<file path="src/rtl/uart_rx_ctrl_if.sv">
// Bundled control/status signals of the UART receive controller.
// The slave side is the controller; the master side is the register block plus the receiver datapath.
interface uart_rx_ctrl_if #(
  parameter int unsigned DATA_BITS  = 8,
  parameter int unsigned FIFO_DEPTH = 8
);
  localparam int unsigned LW = $clog2(FIFO_DEPTH) + 1;

  logic                 enable;
  logic                 flush;
  logic                 rx_en;
  logic                 rx_rst;
  logic [DATA_BITS-1:0] rx_data;
  logic                 rx_done;
  logic                 rx_error;
  logic                 rx_busy;
  logic                 rd_en;
  logic [DATA_BITS-1:0] rd_data;
  logic                 fifo_empty;
  logic                 fifo_full;
  logic [LW-1:0]        fifo_level;
  logic [LW-1:0]        thresh;
  logic                 clr_err;
  logic                 frame_err;
  logic                 overrun;
  logic                 irq;

  modport slave (
    input  enable, flush, rx_data, rx_done, rx_error, rx_busy, rd_en, thresh, clr_err,
    output rx_en, rx_rst, rd_data, fifo_empty, fifo_full, fifo_level, frame_err, overrun, irq
  );

  modport master (
    output enable, flush, rx_data, rx_done, rx_error, rx_busy, rd_en, thresh, clr_err,
    input  rx_en, rx_rst, rd_data, fifo_empty, fifo_full, fifo_level, frame_err, overrun, irq
  );
endinterface

</file>
<file path="src/rtl/uart_rx_ctrl.sv">
// UART receive controller: receiver enable/recovery sequencing, first-word
// fall-through receive FIFO, sticky error flags and a registered interrupt.
module uart_rx_ctrl #(
  parameter int unsigned DATA_BITS  = 8,
  parameter int unsigned FIFO_DEPTH = 8
) (
  input  logic          clk,
  input  logic          PRESETn,
  uart_rx_ctrl_if.slave bus
);
  localparam int unsigned LW = $clog2(FIFO_DEPTH) + 1;
  localparam int unsigned PW = $clog2(FIFO_DEPTH);

  typedef enum logic [2:0] {
    DISABLED = 3'd0,
    ARM      = 3'd1,
    ACTIVE   = 3'd2,
    RECOVER  = 3'd3,
    DRAIN    = 3'd4
  } state_e;

  state_e state_q, state_d;
  logic   rx_en_q, rx_en_d;
  logic   rx_rst_q, rx_rst_d;

  logic [DATA_BITS-1:0] mem [FIFO_DEPTH];
  logic [PW-1:0]        wr_ptr_q, rd_ptr_q, wr_ptr_nx, rd_ptr_nx;
  logic [LW-1:0]        level_q, level_nx;
  logic [DATA_BITS-1:0] rd_data_q, head_nx;
  logic                 frame_err_q, overrun_q, irq_q;
  logic                 accept, push, pop, full, wr_fire, overflow;

  // State and receiver control registers
  always_ff @(posedge clk or negedge PRESETn) begin
    if (!PRESETn) begin
      state_q  <= DISABLED;
      rx_en_q  <= 1'b0;
      rx_rst_q <= 1'b0;
    end else begin
      state_q  <= state_d;
      rx_en_q  <= rx_en_d;
      rx_rst_q <= rx_rst_d;
    end
  end

  // Next state; receiver controls follow the state being entered so they stay registered
  always_comb begin
    state_d  = state_q;
    rx_en_d  = 1'b0;
    rx_rst_d = 1'b0;
    case (state_q)
      DISABLED: if (bus.enable) state_d = ARM;
      ARM:      state_d = ACTIVE;
      ACTIVE: begin
        if (bus.rx_error)    state_d = RECOVER;
        else if (!bus.enable) state_d = DRAIN;
      end
      RECOVER:  state_d = bus.enable ? ACTIVE : DISABLED;
      DRAIN: begin
        if (bus.enable)        state_d = ACTIVE;
        else if (!bus.rx_busy) state_d = DISABLED;
      end
      default:  state_d = DISABLED;
    endcase
    rx_en_d  = (state_d == ACTIVE) || (state_d == DRAIN);
    rx_rst_d = (state_d == ARM) || (state_d == RECOVER);
  end

  // FIFO control; flush overrides both push and pop
  always_comb begin
    accept    = (state_q == ACTIVE) || (state_q == DRAIN);
    full      = (level_q == LW'(FIFO_DEPTH));
    push      = accept && bus.rx_done && !bus.rx_error && !bus.flush;
    pop       = bus.rd_en && (level_q != '0) && !bus.flush;
    wr_fire   = push && (!full || pop);
    overflow  = push && full && !pop;
    wr_ptr_nx = bus.flush ? '0 : wr_ptr_q + PW'(wr_fire);
    rd_ptr_nx = bus.flush ? '0 : rd_ptr_q + PW'(pop);
    level_nx  = bus.flush ? '0 : level_q + LW'(wr_fire) - LW'(pop);
    head_nx   = '0;
    if (level_nx != '0) begin
      // The new head may be the word being written this very cycle
      if (wr_fire && (wr_ptr_q == rd_ptr_nx)) head_nx = bus.rx_data;
      else                                    head_nx = mem[rd_ptr_nx];
    end
  end

  always_ff @(posedge clk) begin
    if (wr_fire) mem[wr_ptr_q] <= bus.rx_data;
  end

  always_ff @(posedge clk or negedge PRESETn) begin
    if (!PRESETn) begin
      wr_ptr_q    <= '0;
      rd_ptr_q    <= '0;
      level_q     <= '0;
      rd_data_q   <= '0;
      frame_err_q <= 1'b0;
      overrun_q   <= 1'b0;
      irq_q       <= 1'b0;
    end else begin
      wr_ptr_q    <= wr_ptr_nx;
      rd_ptr_q    <= rd_ptr_nx;
      level_q     <= level_nx;
      rd_data_q   <= head_nx;
      frame_err_q <= bus.rx_error ? 1'b1 : (bus.clr_err ? 1'b0 : frame_err_q);
      overrun_q   <= overflow     ? 1'b1 : (bus.clr_err ? 1'b0 : overrun_q);
      irq_q       <= ((bus.thresh != '0) && (level_q >= bus.thresh)) || frame_err_q || overrun_q;
    end
  end

  assign bus.rx_en      = rx_en_q;
  assign bus.rx_rst     = rx_rst_q;
  assign bus.rd_data    = rd_data_q;
  assign bus.fifo_level = level_q;
  assign bus.fifo_empty = (level_q == '0);
  assign bus.fifo_full  = (level_q == LW'(FIFO_DEPTH));
  assign bus.frame_err  = frame_err_q;
  assign bus.overrun    = overrun_q;
  assign bus.irq        = irq_q;
endmodule
</file>
<file path="src/flat_wrapper.sv">
// flat-port wrapper written by rule: the top's interface ports become plain ports
module uart_rx_ctrl_flat 
#(
  parameter int unsigned DATA_BITS  = 8,
  parameter int unsigned FIFO_DEPTH = 8
)
  (clk, PRESETn, bus_enable, bus_flush, bus_rx_data, bus_rx_done, bus_rx_error, bus_rx_busy, bus_rd_en, bus_thresh, bus_clr_err, bus_rx_en, bus_rx_rst, bus_rd_data, bus_fifo_empty, bus_fifo_full, bus_fifo_level, bus_frame_err, bus_overrun, bus_irq);
  uart_rx_ctrl_if #(.DATA_BITS(DATA_BITS), .FIFO_DEPTH(FIFO_DEPTH)) bus_i ();
  input  logic clk;
  input  logic PRESETn;
  input wire logic [$bits(bus_i.enable)-1:0] bus_enable;
  input wire logic [$bits(bus_i.flush)-1:0] bus_flush;
  input wire logic [$bits(bus_i.rx_data)-1:0] bus_rx_data;
  input wire logic [$bits(bus_i.rx_done)-1:0] bus_rx_done;
  input wire logic [$bits(bus_i.rx_error)-1:0] bus_rx_error;
  input wire logic [$bits(bus_i.rx_busy)-1:0] bus_rx_busy;
  input wire logic [$bits(bus_i.rd_en)-1:0] bus_rd_en;
  input wire logic [$bits(bus_i.thresh)-1:0] bus_thresh;
  input wire logic [$bits(bus_i.clr_err)-1:0] bus_clr_err;
  output wire logic [$bits(bus_i.rx_en)-1:0] bus_rx_en;
  output wire logic [$bits(bus_i.rx_rst)-1:0] bus_rx_rst;
  output wire logic [$bits(bus_i.rd_data)-1:0] bus_rd_data;
  output wire logic [$bits(bus_i.fifo_empty)-1:0] bus_fifo_empty;
  output wire logic [$bits(bus_i.fifo_full)-1:0] bus_fifo_full;
  output wire logic [$bits(bus_i.fifo_level)-1:0] bus_fifo_level;
  output wire logic [$bits(bus_i.frame_err)-1:0] bus_frame_err;
  output wire logic [$bits(bus_i.overrun)-1:0] bus_overrun;
  output wire logic [$bits(bus_i.irq)-1:0] bus_irq;
  assign bus_i.enable = bus_enable;
  assign bus_i.flush = bus_flush;
  assign bus_i.rx_data = bus_rx_data;
  assign bus_i.rx_done = bus_rx_done;
  assign bus_i.rx_error = bus_rx_error;
  assign bus_i.rx_busy = bus_rx_busy;
  assign bus_i.rd_en = bus_rd_en;
  assign bus_i.thresh = bus_thresh;
  assign bus_i.clr_err = bus_clr_err;
  assign bus_rx_en = bus_i.rx_en;
  assign bus_rx_rst = bus_i.rx_rst;
  assign bus_rd_data = bus_i.rd_data;
  assign bus_fifo_empty = bus_i.fifo_empty;
  assign bus_fifo_full = bus_i.fifo_full;
  assign bus_fifo_level = bus_i.fifo_level;
  assign bus_frame_err = bus_i.frame_err;
  assign bus_overrun = bus_i.overrun;
  assign bus_irq = bus_i.irq;
  uart_rx_ctrl #(.DATA_BITS(DATA_BITS), .FIFO_DEPTH(FIFO_DEPTH)) u_core (.clk(clk), .PRESETn(PRESETn), .bus(bus_i));
endmodule
</file>
<file path="config.mk">
export PLATFORM = asap7
export DESIGN_NAME = uart_rx_ctrl_flat
export DESIGN_NICKNAME = d
export VERILOG_FILES = /design/src/rtl/uart_rx_ctrl_if.sv /design/src/rtl/uart_rx_ctrl.sv /design/src/flat_wrapper.sv
export SDC_FILE = /design/constraint.sdc
export NUM_CORES = 1
export LEC_CHECK = 0
export ABC_AREA = 1
export BUFFER_PORTS_ARGS = -buffer_cell BUFx2_ASAP7_75t_R
export CAP_MARGIN = 15
export CORE_ASPECT_RATIO = 0.7
export CORE_MARGIN = 1
export CORE_UTILIZATION = 62
export CORNER = TC
export CTS_CLUSTER_SIZE = 16
export DETAILED_ROUTE_END_ITERATION = 6
export PLACE_DENSITY = 0.83
export SLEW_MARGIN = 10
export SYNTH_ARGS = -nofsm -noshare
export SYNTH_HDL_FRONTEND = slang
export SYNTH_SLANG_ARGS = --single-unit
</file>
<file path="constraint.sdc">
# times in ps, capacitances in fF
create_clock -name clk -period 815 [get_ports clk]
set_clock_uncertainty 20 [all_clocks]
set_input_delay 40.75 -clock clk [delete_from_list [all_inputs] [get_ports clk]]
set_output_delay 40.75 -clock clk [all_outputs]
set_load 5 [all_outputs]
</file>
# Word-level counts from Yosys, hierarchy flattened
# Memory sizes are Yosys's and may differ from the RTL's.
# Cells that the tools add are included.
[op_classes]
n_mux = 17
n_eq_ne = 10
reduce_logical = 27
magnitude_cmp = 1
n_addsub = 4
[ops]
columns = ["operator", "count"]
rows = [
  ["3-bit two-way mux", 7],
  ["8-bit two-way mux", 2],
  ["3-bit one-hot mux with 5 select lines", 1],
  ["3-bit by 2-bit == test with 1-bit output, second input constant", 4],
  ["4-bit nonzero test", 3],
  ["1-bit logical AND", 10],
  ["3-bit by 1-bit adder with 3-bit output", 2],
  ["3-bit by 1-bit == test with 1-bit output, second input constant", 2],
  ["3-bit == test, second input constant", 2],
  ["1-bit logical OR", 6],
  ["1-bit two-way mux", 5],
  ["4-bit by 1-bit adder with 4-bit output", 1],
  ["4-bit == test, second input constant", 1],
  ["4-bit greater-or-equal comparator", 1],
  ["1-bit logical NOT", 4],
  ["4-bit logical NOT", 1],
  ["4-bit two-way mux", 1],
  ["2-bit nonzero test", 2],
  ["4-bit by 1-bit subtractor with 4-bit output", 1],
  ["3-bit == test", 1],
  ["3-bit logical NOT", 1],
  ["2-bit two-way mux", 1],
]
[totals]
n_memories = 1
ram_bits = 64
out_inout_bits = 19
regBits = 26
[mem_list]
columns = ["memory", "words", "word_bits", "rd", "rd_clocked_by_memory_dff", "wr", "line", "source"]
rows = [
  ["u_core.mem", 8, 8, 1, 0, 1, "uart_rx_ctrl.sv:26", "logic [DATA_BITS-1:0] mem [FIFO_DEPTH];"],
]

# Longest topological paths before layout
# Gate-level depths: netlist (run 1).
[depth]
ltp_word = 11
depth_mapped = 15
ltp_nobuf = 13

# Worst setup path after synthesis (run 1)
# No wires, ideal clock.
[synth_timing]
path_kind = "register to register"
startpoint = "register u_core.level_q[1] (netlist: u_core.bus.fifo_level[1])"
endpoint = "register u_core.rd_data_q[0] (netlist: u_core.bus.rd_data[0])"
slack_ps = 376.3
n_path_buf = 1
path_stages_with_launch = 14
synth_period_minus_slack_ps = 438.7
arrival_time_ps = 394.4
setup_time_ps = 24.4
path_cell_list = "DFFASRHQNx1 > NAND2x1 > OAI21x1 > XOR2x2 > NAND2x1 > INVx1 > FAx1 > NOR2x1 > AO21x1 > AOI21x1 > OAI21x1 > BUFx2 > OAI21x1 > NOR2x2"
[synth_between]
elab_chain_cells = 10
elab_cells_between_ends = 18
[synth_rtl]
columns = ["element", "line", "source"]
rows = [
  ["start, declared", "uart_rx_ctrl.sv:28", "logic [LW-1:0] level_q, level_nx;"],
  ["start signal, assigned", "uart_rx_ctrl.sv:104", "level_q <= level_nx;"],
  ["4-bit nonzero test", "uart_rx_ctrl.sv:74", "pop = bus.rd_en && (level_q != '0) && !bus.flush;"],
  ["1-bit logical AND (2 in a row)", "uart_rx_ctrl.sv:74", ""],
  ["1-bit logical OR", "uart_rx_ctrl.sv:75", "wr_fire = push && (!full || pop);"],
  ["1-bit logical AND", "uart_rx_ctrl.sv:75", ""],
  ["4-bit by 1-bit adder with 4-bit output", "uart_rx_ctrl.sv:79", "level_nx = bus.flush ? '0 : level_q + LW'(wr_fire) - LW'(pop);"],
  ["4-bit by 1-bit subtractor with 4-bit output *", "uart_rx_ctrl.sv:79", ""],
  ["4-bit two-way mux *", "uart_rx_ctrl.sv:79", ""],
  ["via u_core.level_nx[1]", "uart_rx_ctrl.sv:28", ""],
  ["4-bit nonzero test *", "uart_rx_ctrl.sv:81", "if (level_nx != '0) begin"],
  ["8-bit two-way mux *", "uart_rx_ctrl.sv:81", ""],
  ["via u_core.head_nx[0]", "uart_rx_ctrl.sv:29", "logic [DATA_BITS-1:0] rd_data_q, head_nx;"],
  ["end signal, assigned", "uart_rx_ctrl.sv:105", "rd_data_q <= head_nx;"],
  ["end, declared", "uart_rx_ctrl.sv:29", ""],
]
# Mark *: on every way through the listed nets, which the timed path passes. The rest lies on a longest branch.
# A chain may end at the register's enable or synchronous reset.

# Worst setup path after layout (run 1)
[layout_timing]
startpoint = "register u_core.level_q[2] (netlist: u_core.bus.fifo_level[2])"
endpoint = "register u_core.rd_data_q[2] (netlist: u_core.bus.rd_data[2])"
[layout_between]
elab_chain_cells = 10
elab_cells_between_ends = 18
[layout_rtl]
columns = ["element", "line"]
rows = [
  ["4-bit nonzero test", "uart_rx_ctrl.sv:74"],
  ["1-bit logical AND (2 in a row)", "uart_rx_ctrl.sv:74"],
  ["1-bit logical OR", "uart_rx_ctrl.sv:75"],
  ["1-bit logical AND", "uart_rx_ctrl.sv:75"],
  ["4-bit by 1-bit adder with 4-bit output", "uart_rx_ctrl.sv:79"],
  ["4-bit by 1-bit subtractor with 4-bit output", "uart_rx_ctrl.sv:79"],
  ["4-bit two-way mux", "uart_rx_ctrl.sv:79"],
  ["4-bit nonzero test", "uart_rx_ctrl.sv:81"],
  ["8-bit two-way mux *", "uart_rx_ctrl.sv:81"],
  ["via u_core.head_nx[2]", "uart_rx_ctrl.sv:29"],
]
# Marked as above.

==> out/results.tsv, run 1 <==
stage	metric	value	unit
routing	Final ANT Viol Nets	0	
timing	final setup violation count	0	
routing	first-iteration detailed-routing DRC count	101	
routing	Vias	5041	
routing	WL final	1400	um
timing	RSZ-0062 raised after global routing	no	
logic_synthesis	dominant cells by area after synthesis	DFFHQNx1 25%, DFFASRHQNx1 13%, OA21x2 9.0%	
min_path	HP Class	in2reg	
pwr	maximum VDD drop	1.46	mV
timing	Tcrit/Tclk final	61.9	%
floorplan	Die H	11.1	um
global_route	first-pass GRT wire length	2230	um
placement	dpl ws	296	ps
logic_synthesis	largest family of logic cells by synthesized area	compound AO/OA/AOI/OAI gates	
setup_path	CP most frequent cell	NAND2x2	
routing	drt drc	0	
floorplan	die area	167	um2
clock_tree	Clock Sinks	89	
routing	first drt pass iteration count	3	
logic_synthesis	post-synth top area cell	DFFHQNx1	
timing	endpoints failing hold	0	
setup_path	CP max stage cell	NAND2x2	
logic_synthesis	Yosys cell types	34	
layout	number of fillers in the final layout	602	
logic_synthesis	cell count after synthesis	564	
pwr	LEAKAGE	68.3	nW
global_route	largest net degree at the start of global routing	38	
floorplan	I/O pin cnt	40	
global_route	all-layer global routing usage	10.5	%
clock_tree	CTS buffer count	9	
floorplan	chip width	15.0	um
clock_tree	Max clock buf depth	2	
clock_tree	Clock Latency Late Sink	66	ps
clock_tree	Clock transition at path regs	27	ps
global_route	total gr overflow	0	
global_route	vias in the first global route	4559	
layout	share of layout cells above drive strength 1	29.4	%
setup_path	crit-path max FO	37	
logic_synthesis	xor/xnor share of the synthesized area	0.870	%
layout	area grow syn2layout	8.59	%
timing	setup TNS	0	ps
logic_synthesis	register area share after synthesis	38.2	%
layout	commonest cells after routing, fill and taps aside	65 x NOR2x1, 65 x OA21x2, 64 x DFFHQNx1	
timing	Slew Viols, Final	0	
status	outcome	finished, final reports clean	
setup_path	critical path launch point type	flop	
timing	min Tclk post-route	505	ps
flow_run	max-cap violation count	0	
timing	Slew @ Worst Pin	206	ps
setup_path	critical path class	reg2reg	
floorplan	initial core utilization	63.8	%
logic_synthesis	share of the synthesized area in the top cell type	25.3	%
logic_synthesis	synth warn	1	
routing	WL M2	571	um
setup_path	Critical Path RT	843	ps
pwr	PD cells	5620	mW/mm2
setup_path	critical path capture point type	flop	
timing	final hold slack	6.18	ps
clock_tree	root buf cell	BUFx4	
floorplan	core area	115	um2
setup_path	critical-path cell list	NAND2x2, INVx2, AOI21x1, NAND2x2, NAND2x2, AND2x2, OAI21x1, NAND3x1, AOI21x1, NOR2x2	
layout	fin util	69.3	%
timing	worst setup margin	310	ps
logic_synthesis	Most used DFF post-synth	DFFHQNx1	
setup_path	WP data arrival	533	ps
timing	max_slew headroom	35.6	%
placement	Final HPWL DP	1030	um
logic_synthesis	Yosys reg bits	89	
logic_synthesis	syn_area_per_cell	0.131	um2
routing	post-DR vias/cell	7.24	
floorplan	num rows	33	
clock_tree	CTS tree	done	
routing	M3 WL post-DR	623	um
routing	drt wl/cell	2.01	um
logic_synthesis	adder-cell share of the synthesized area	0.277	%
logic_synthesis	Post-synth ARST share	28.1	%
logic_synthesis	post-synthesis compound-gate area fraction	28.9	%
layout	ANT cells	0	
clock_tree	H-tree level count	3	
logic_synthesis	post-synthesis simple-gate area fraction	23.3	%
setup_path	Top Family by Delay on Critical Path	simple AND/OR/NAND/NOR gates	
setup_path	delay of the slowest critical-path stage	117	ps
timing	f_max	1980	MHz
clock_tree	# resized after CTS	0	
routing	DR WL M4	173	um
placement	Placer Congestion	0.606	
setup_path	Worst Path Buf+Inv	1	
placement	# port buffers	39	
layout	nets	647	
logic_synthesis	mapped cell area	73.7	um2
-- report_power, final --
part	total [mW]	switching [mW]	internal (mW)
Clock	0.0861	0.0447	0.0414
Sequential	0.167	0.0162	0.151
Combinational	0.197	0.117	0.0792
-- timing repair --
item	in CTS	in global routing
hold endpoints to repair	86	3
endpoints found under the setup margin	0	0
hold buffers	18	1
setup buffers	0	0
-- logic make-up (layout without fill, tap and decap cells) --
group                    count (synthesis)  count (layout)
flip-flops                              89              89
AND/OR/NAND/NOR                        177             177
other                                    1              25
AO/OA/AOI/OAI                          193             193
buffers and inverters                   99             141
adder cells (fa/ha/maj)                  1               1
XOR/XNOR                                 4               4
-- synthesized netlist by cell type, types with 2 or more instances --
cell type    instances
AND2x2              13
AND3x1               5
AO21x1              25
AO22x1               2
AOI211x1             7
AOI21x1             37
BUFx12f              2
BUFx2               22
BUFx3                7
BUFx6f               2
DFFASRHQNx1         25
DFFHQNx1            64
INVx1               61
INVx2                3
NAND2x1             60
NAND2x2              8
NAND3x1              6
NOR2x1              65
NOR2x2              11
NOR3x1               2
OA211x2              2
OA21x2              65
OAI21x1             53
OR3x1                5
XOR2x2               3
-- worst register-to-register path: cells and delay by family, from the launching register on --
family,cells,stage delay (ps)
and+or+nand+nor,6,300
DFF,1,96
AOI/OAI and AO/OA,3,62
buffers and inverters,1,11
-- metal layers --
metal	up-vias	part of all wire, %	global-route usage, %
M4	45	12	2.91
M2	2743	41	27.7
M7	-	0	0
M1	1917	-	-
M6	0	0	0
M3	336	45	18.5
M5	0	2.1	2.41
-- through the flow --
stage	std cells	cell area (um2)	power (mW)
floorplan	588	74.8	0.339
global placement	660	76.5	0.363
detailed placement	660	76.5	0.366
CTS	694	79.8	0.449
global route	696	80.0	0.464
finish	696	80.0	0.450
-- worst paths after layout --
check / end / cells past startpoint / slack, ps / start
max: u_core.bus.rd_data[2] / 10 / 310 / u_core.bus.fifo_level[2]
min: u_core.mem[5][2] / 3 / 6 / bus_rx_data[2]
max reg2reg: u_core.bus.rd_data[2] / 10 / 310 / u_core.bus.fifo_level[2]
min reg2reg: u_core.mem[0][2] / 2 / 45 / u_core.mem[0][2]
max in group asynchronous: u_core.rd_ptr_q[0] / 4 / 726 / PRESETn
min in group asynchronous: u_core.bus.rx_en / 4 / 13 / PRESETn
-- cell type report --
class | instances | area, um2 | share of cell area (%)
clock buffers | 13 | 1.71 | 2.13
inverters | 66 | 3.12 | 3.90
well taps | 66 | 1.92 | 2.40
flip-flops and latches | 89 | 28.1 | 35.2
clock inverters | 3 | 0.248 | 0.310
tie cells | 25 | 1.09 | 1.37
multi-input cells | 375 | 39.4 | 49.2
repair buffers | 59 | 4.43 | 5.54
-- state kept, by name (all words and copies together), names as in the netlist --
register / count
u_core.rd_ptr_q: 3
u_core.bus.rx_en: 1
u_core.bus.rd_data: 8
u_core.bus.irq: 1
u_core.bus.rx_rst: 1
u_core.wr_ptr_q: 3
u_core.bus.fifo_level: 4
u_core.bus.frame_err: 1
u_core.mem: 64
u_core.bus.overrun: 1
u_core.state_q: 2
(Power assumes the default switching activity.)
==> run 2, diff against run 1 <==
- ABC_AREA: 1 -> 0
- CORE_UTILIZATION: 62 -> 61
- PLACE_DENSITY: 0.83 -> 0.82
- clock period: 815 -> 470 ps (I/O delays scaled with it)
==> run 2 against run 1 <==
Worst hold slack worse by 3.5 ps; sequential power up 71%; synthesized cell count down 7.6%; via count up 3.9%; flip-flop and latch count unchanged; final cell count down 3.9%; fmax up 14%; critical path type unchanged.
==> out/results.tsv, run 2 <==
stage	metric	value	unit
status	outcome	finished, final reports clean	
pwr	Internal Pwr Total	446	uW
clock_tree	Clock Latency Late Sink	67	ps
logic_synthesis	dominant cells by area after synthesis	DFFHQNx1 27%, DFFASRHQNx1 13%, OA21x2 7.3%	
setup_path	CP max stage cell	OR5x1	
pwr	Sw Pwr	274	uW
floorplan	Die H	11.0	um
logic_synthesis	largest family of logic cells by synthesized area	compound AO/OA/AOI/OAI gates	
min_path	worst hold start	bus_thresh[3]	
logic_synthesis	mapped cell area	70.3	um2
setup_path	WP data arrival	469	ps
floorplan	initial core utilization	63.6	%
global_route	largest net degree at the start of global routing	26	
logic_synthesis	post-synth top area cell	DFFHQNx1	
logic_synthesis	top cells by count, synth	64 x DFFHQNx1, 50 x OA21x2, 47 x NAND2x1, 41 x AO21x1, 39 x NOR2x1	
placement	# port buffers	39	
layout	non-filler cells, final	669	
pwr	Comb power frac	41.0	%
setup_path	delay of the slowest critical-path stage	83	ps
timing	final hold slack	2.67	ps
logic_synthesis	Post-synth ARST share	28.1	%
global_route	all-layer global routing usage	11.0	%
clock_tree	Clock transition at path regs	30	ps
placement	dpl ws	34.4	ps
layout	most common cell after layout, fill and taps aside	BUFx2	
routing	first-iteration detailed-routing DRC count	178	
layout	number of flip-flops under the largest register name	64	
routing	Vias	5236	
routing	drt wl/cell	2.20	um
timing	RSZ-0062 raised after global routing	no	
logic_synthesis	synth warn	1	
global_route	total gr overflow	0	
setup_path	Setup crit start	u_core.bus.fifo_level[0]	
logic_synthesis	cell count after synthesis	521	
timing	Slew @ Worst Pin	160	ps
logic_synthesis	syn_area_per_cell	0.135	um2
timing	Tcrit/Tclk final	94.2	%
placement	Placed Instances	615	
clock_tree	H-tree level count	3	
pwr	Switching Share	38.1	%
global_route	first-pass GRT wire length	2310	um
layout	commonest cells after routing, fill and taps aside	77 x BUFx2, 64 x DFFHQNx1, 50 x OA21x2	
floorplan	num rows	32	
pwr	sequential share of power	39.5	%
logic_synthesis	top-count cell post-synth	DFFHQNx1	
setup_path	critical path capture point type	flop	
logic_synthesis	Yosys cell types	43	
layout	share of layout cells above drive strength 1	31.7	%
logic_synthesis	post-synthesis simple-gate area fraction	23.7	%
timing	setup TNS	0	ps
layout	area grow syn2layout	11.0	%
pwr	Clk pwr share	19.4	%
routing	first drt pass iteration count	4	
routing	WL M2	570	um
routing	drt drc	0	
pwr	maximum VDD drop	2.57	mV
setup_path	Critical Path RT	496	ps
logic_synthesis	adder-cell share of the synthesized area	0.664	%
routing	WL final	1470	um
flow_run	max-cap violation count	0	
min_path	HP Class	in2reg	
setup_path	critical-path cell list	AND4x2, OR5x1, NAND2x1, OR3x1, AO221x1, BUFx3, NOR2x1, NOR3x2	
routing	post-DR vias/cell	7.83	
placement	Placer Congestion	0.597	
placement	Final HPWL DP	1010	um
clock_tree	CTS buffer count	9	
placement	area post-placement	73.3	um2
logic_synthesis	Yosys reg bits	89	
clock_tree	root buf cell	BUFx4	
setup_path	critical path class	reg2reg	
floorplan	I/O pin cnt	40	
setup_path	reg2reg setup slack	27	ps
logic_synthesis	Most used DFF post-synth	DFFHQNx1	
timing	Slew Viols, Final	0	
timing	worst setup margin	27.2	ps
layout	fin util	70.6	%
timing	min Tclk post-route	443	ps
floorplan	core area	111	um2
layout	ANT cells	0	
clock_tree	Clock Sinks	89	
clock_tree	CTS tree	done	
floorplan	chip width	14.8	um
logic_synthesis	post-synthesis compound-gate area fraction	25.1	%
routing	Final ANT Viol Nets	0	
logic_synthesis	xor/xnor share of the synthesized area	2.14	%
clock_tree	number of post-CTS setup repair buffers	0	
setup_path	Reg2Reg Launch Point	u_core.bus.fifo_level[0]	
layout	largest reg by FF count	u_core.mem	
setup_path	Worst Path Buf+Inv	1	
setup_path	crit-path max FO	15	
pwr	PD cells	9240	mW/mm2
layout	nets	622	
setup_path	Top Family by Delay on Critical Path	simple AND/OR/NAND/NOR gates	
pwr	LEAKAGE	65.7	nW
setup_path	critical path launch point type	flop	
layout	fin area	78.0	um2
timing	final setup violation count	0	
timing	max_slew headroom	50.1	%
routing	DR WL M4	232	um
routing	M3 WL post-DR	624	um
clock_tree	Max clock buf depth	2	
timing	f_max	2260	MHz
timing	endpoints failing hold	0	
logic_synthesis	share of the synthesized area in the top cell type	26.6	%
global_route	vias in the first global route	4549	
pwr	Power Total	721	uW
logic_synthesis	register area share after synthesis	40.0	%
floorplan	die area	163	um2
[run 2: worst register-to-register path: stages, from the launching register on]
cell and delay [ps]:
DFFASRHQNx1 80, AND4x2 34, OR5x1 83, NAND2x1 67, OR3x1 31, AO221x1 28
BUFx3 38, NOR2x1 27, NOR3x2 16
[run 2: metal layers]
metal	share of wire (%)	GRT usage [%]	vias up
M1	-	-	1961
M2	39	29.0	2813
M3	42	18.6	420
M4	16	4.00	38
M5	2.5	2.59	4
M6	0.34	0	0
M7	0	0	-
[run 2: cell type report]
class | count | area (um2)
clock buffers | 11 | 1.24
clock inverters | 5 | 0.758
fillers | 542 | 32.5
inverters | 39 | 1.72
multi-input cells | 344 | 36.3
flip-flops and latches | 89 | 28.1
well taps | 64 | 1.87
tie cells | 25 | 1.09
repair buffers | 92 | 6.93
[run 2: cell families after synthesis]
kind of cell / Yosys count
buffers and inverters: 87
AO/OA/AOI/OAI: 155
flip-flops: 89
AND/OR/NAND/NOR: 177
XOR/XNOR: 9
adder cells (fa/ha/maj): 3
other: 1
[run 2: power groups by stage]
| stage | registers, mW | logic (mW) | clock network [mW] |
|---|---|---|---|
| after floorplan | 0.293 | 0.249 | 0 |
| after global placement | 0.293 | 0.283 | 0 |
| after detailed placement | 0.293 | 0.287 | 0 |
| after CTS | 0.285 | 0.294 | 0.141 |
| after global routing | 0.287 | 0.307 | 0.146 |
| final | 0.285 | 0.296 | 0.140 |
[run 2: worst paths after layout]
kind	cells past startpoint	to
min	5	u_core.bus.irq
max reg2reg	8	u_core.bus.rd_data[0]
min reg2reg	2	u_core.mem[5][3]
min in group asynchronous	5	u_core.state_q[1]
max	8	u_core.bus.rd_data[0]
max in group asynchronous	5	u_core.bus.rd_data[1]
[run 2: repair_timing]
action                                  CTS  global route
endpoints found under the hold margin   109             0
gates resized for setup                   0             0
endpoints found under the setup margin    0             0
hold buffers                             38             0
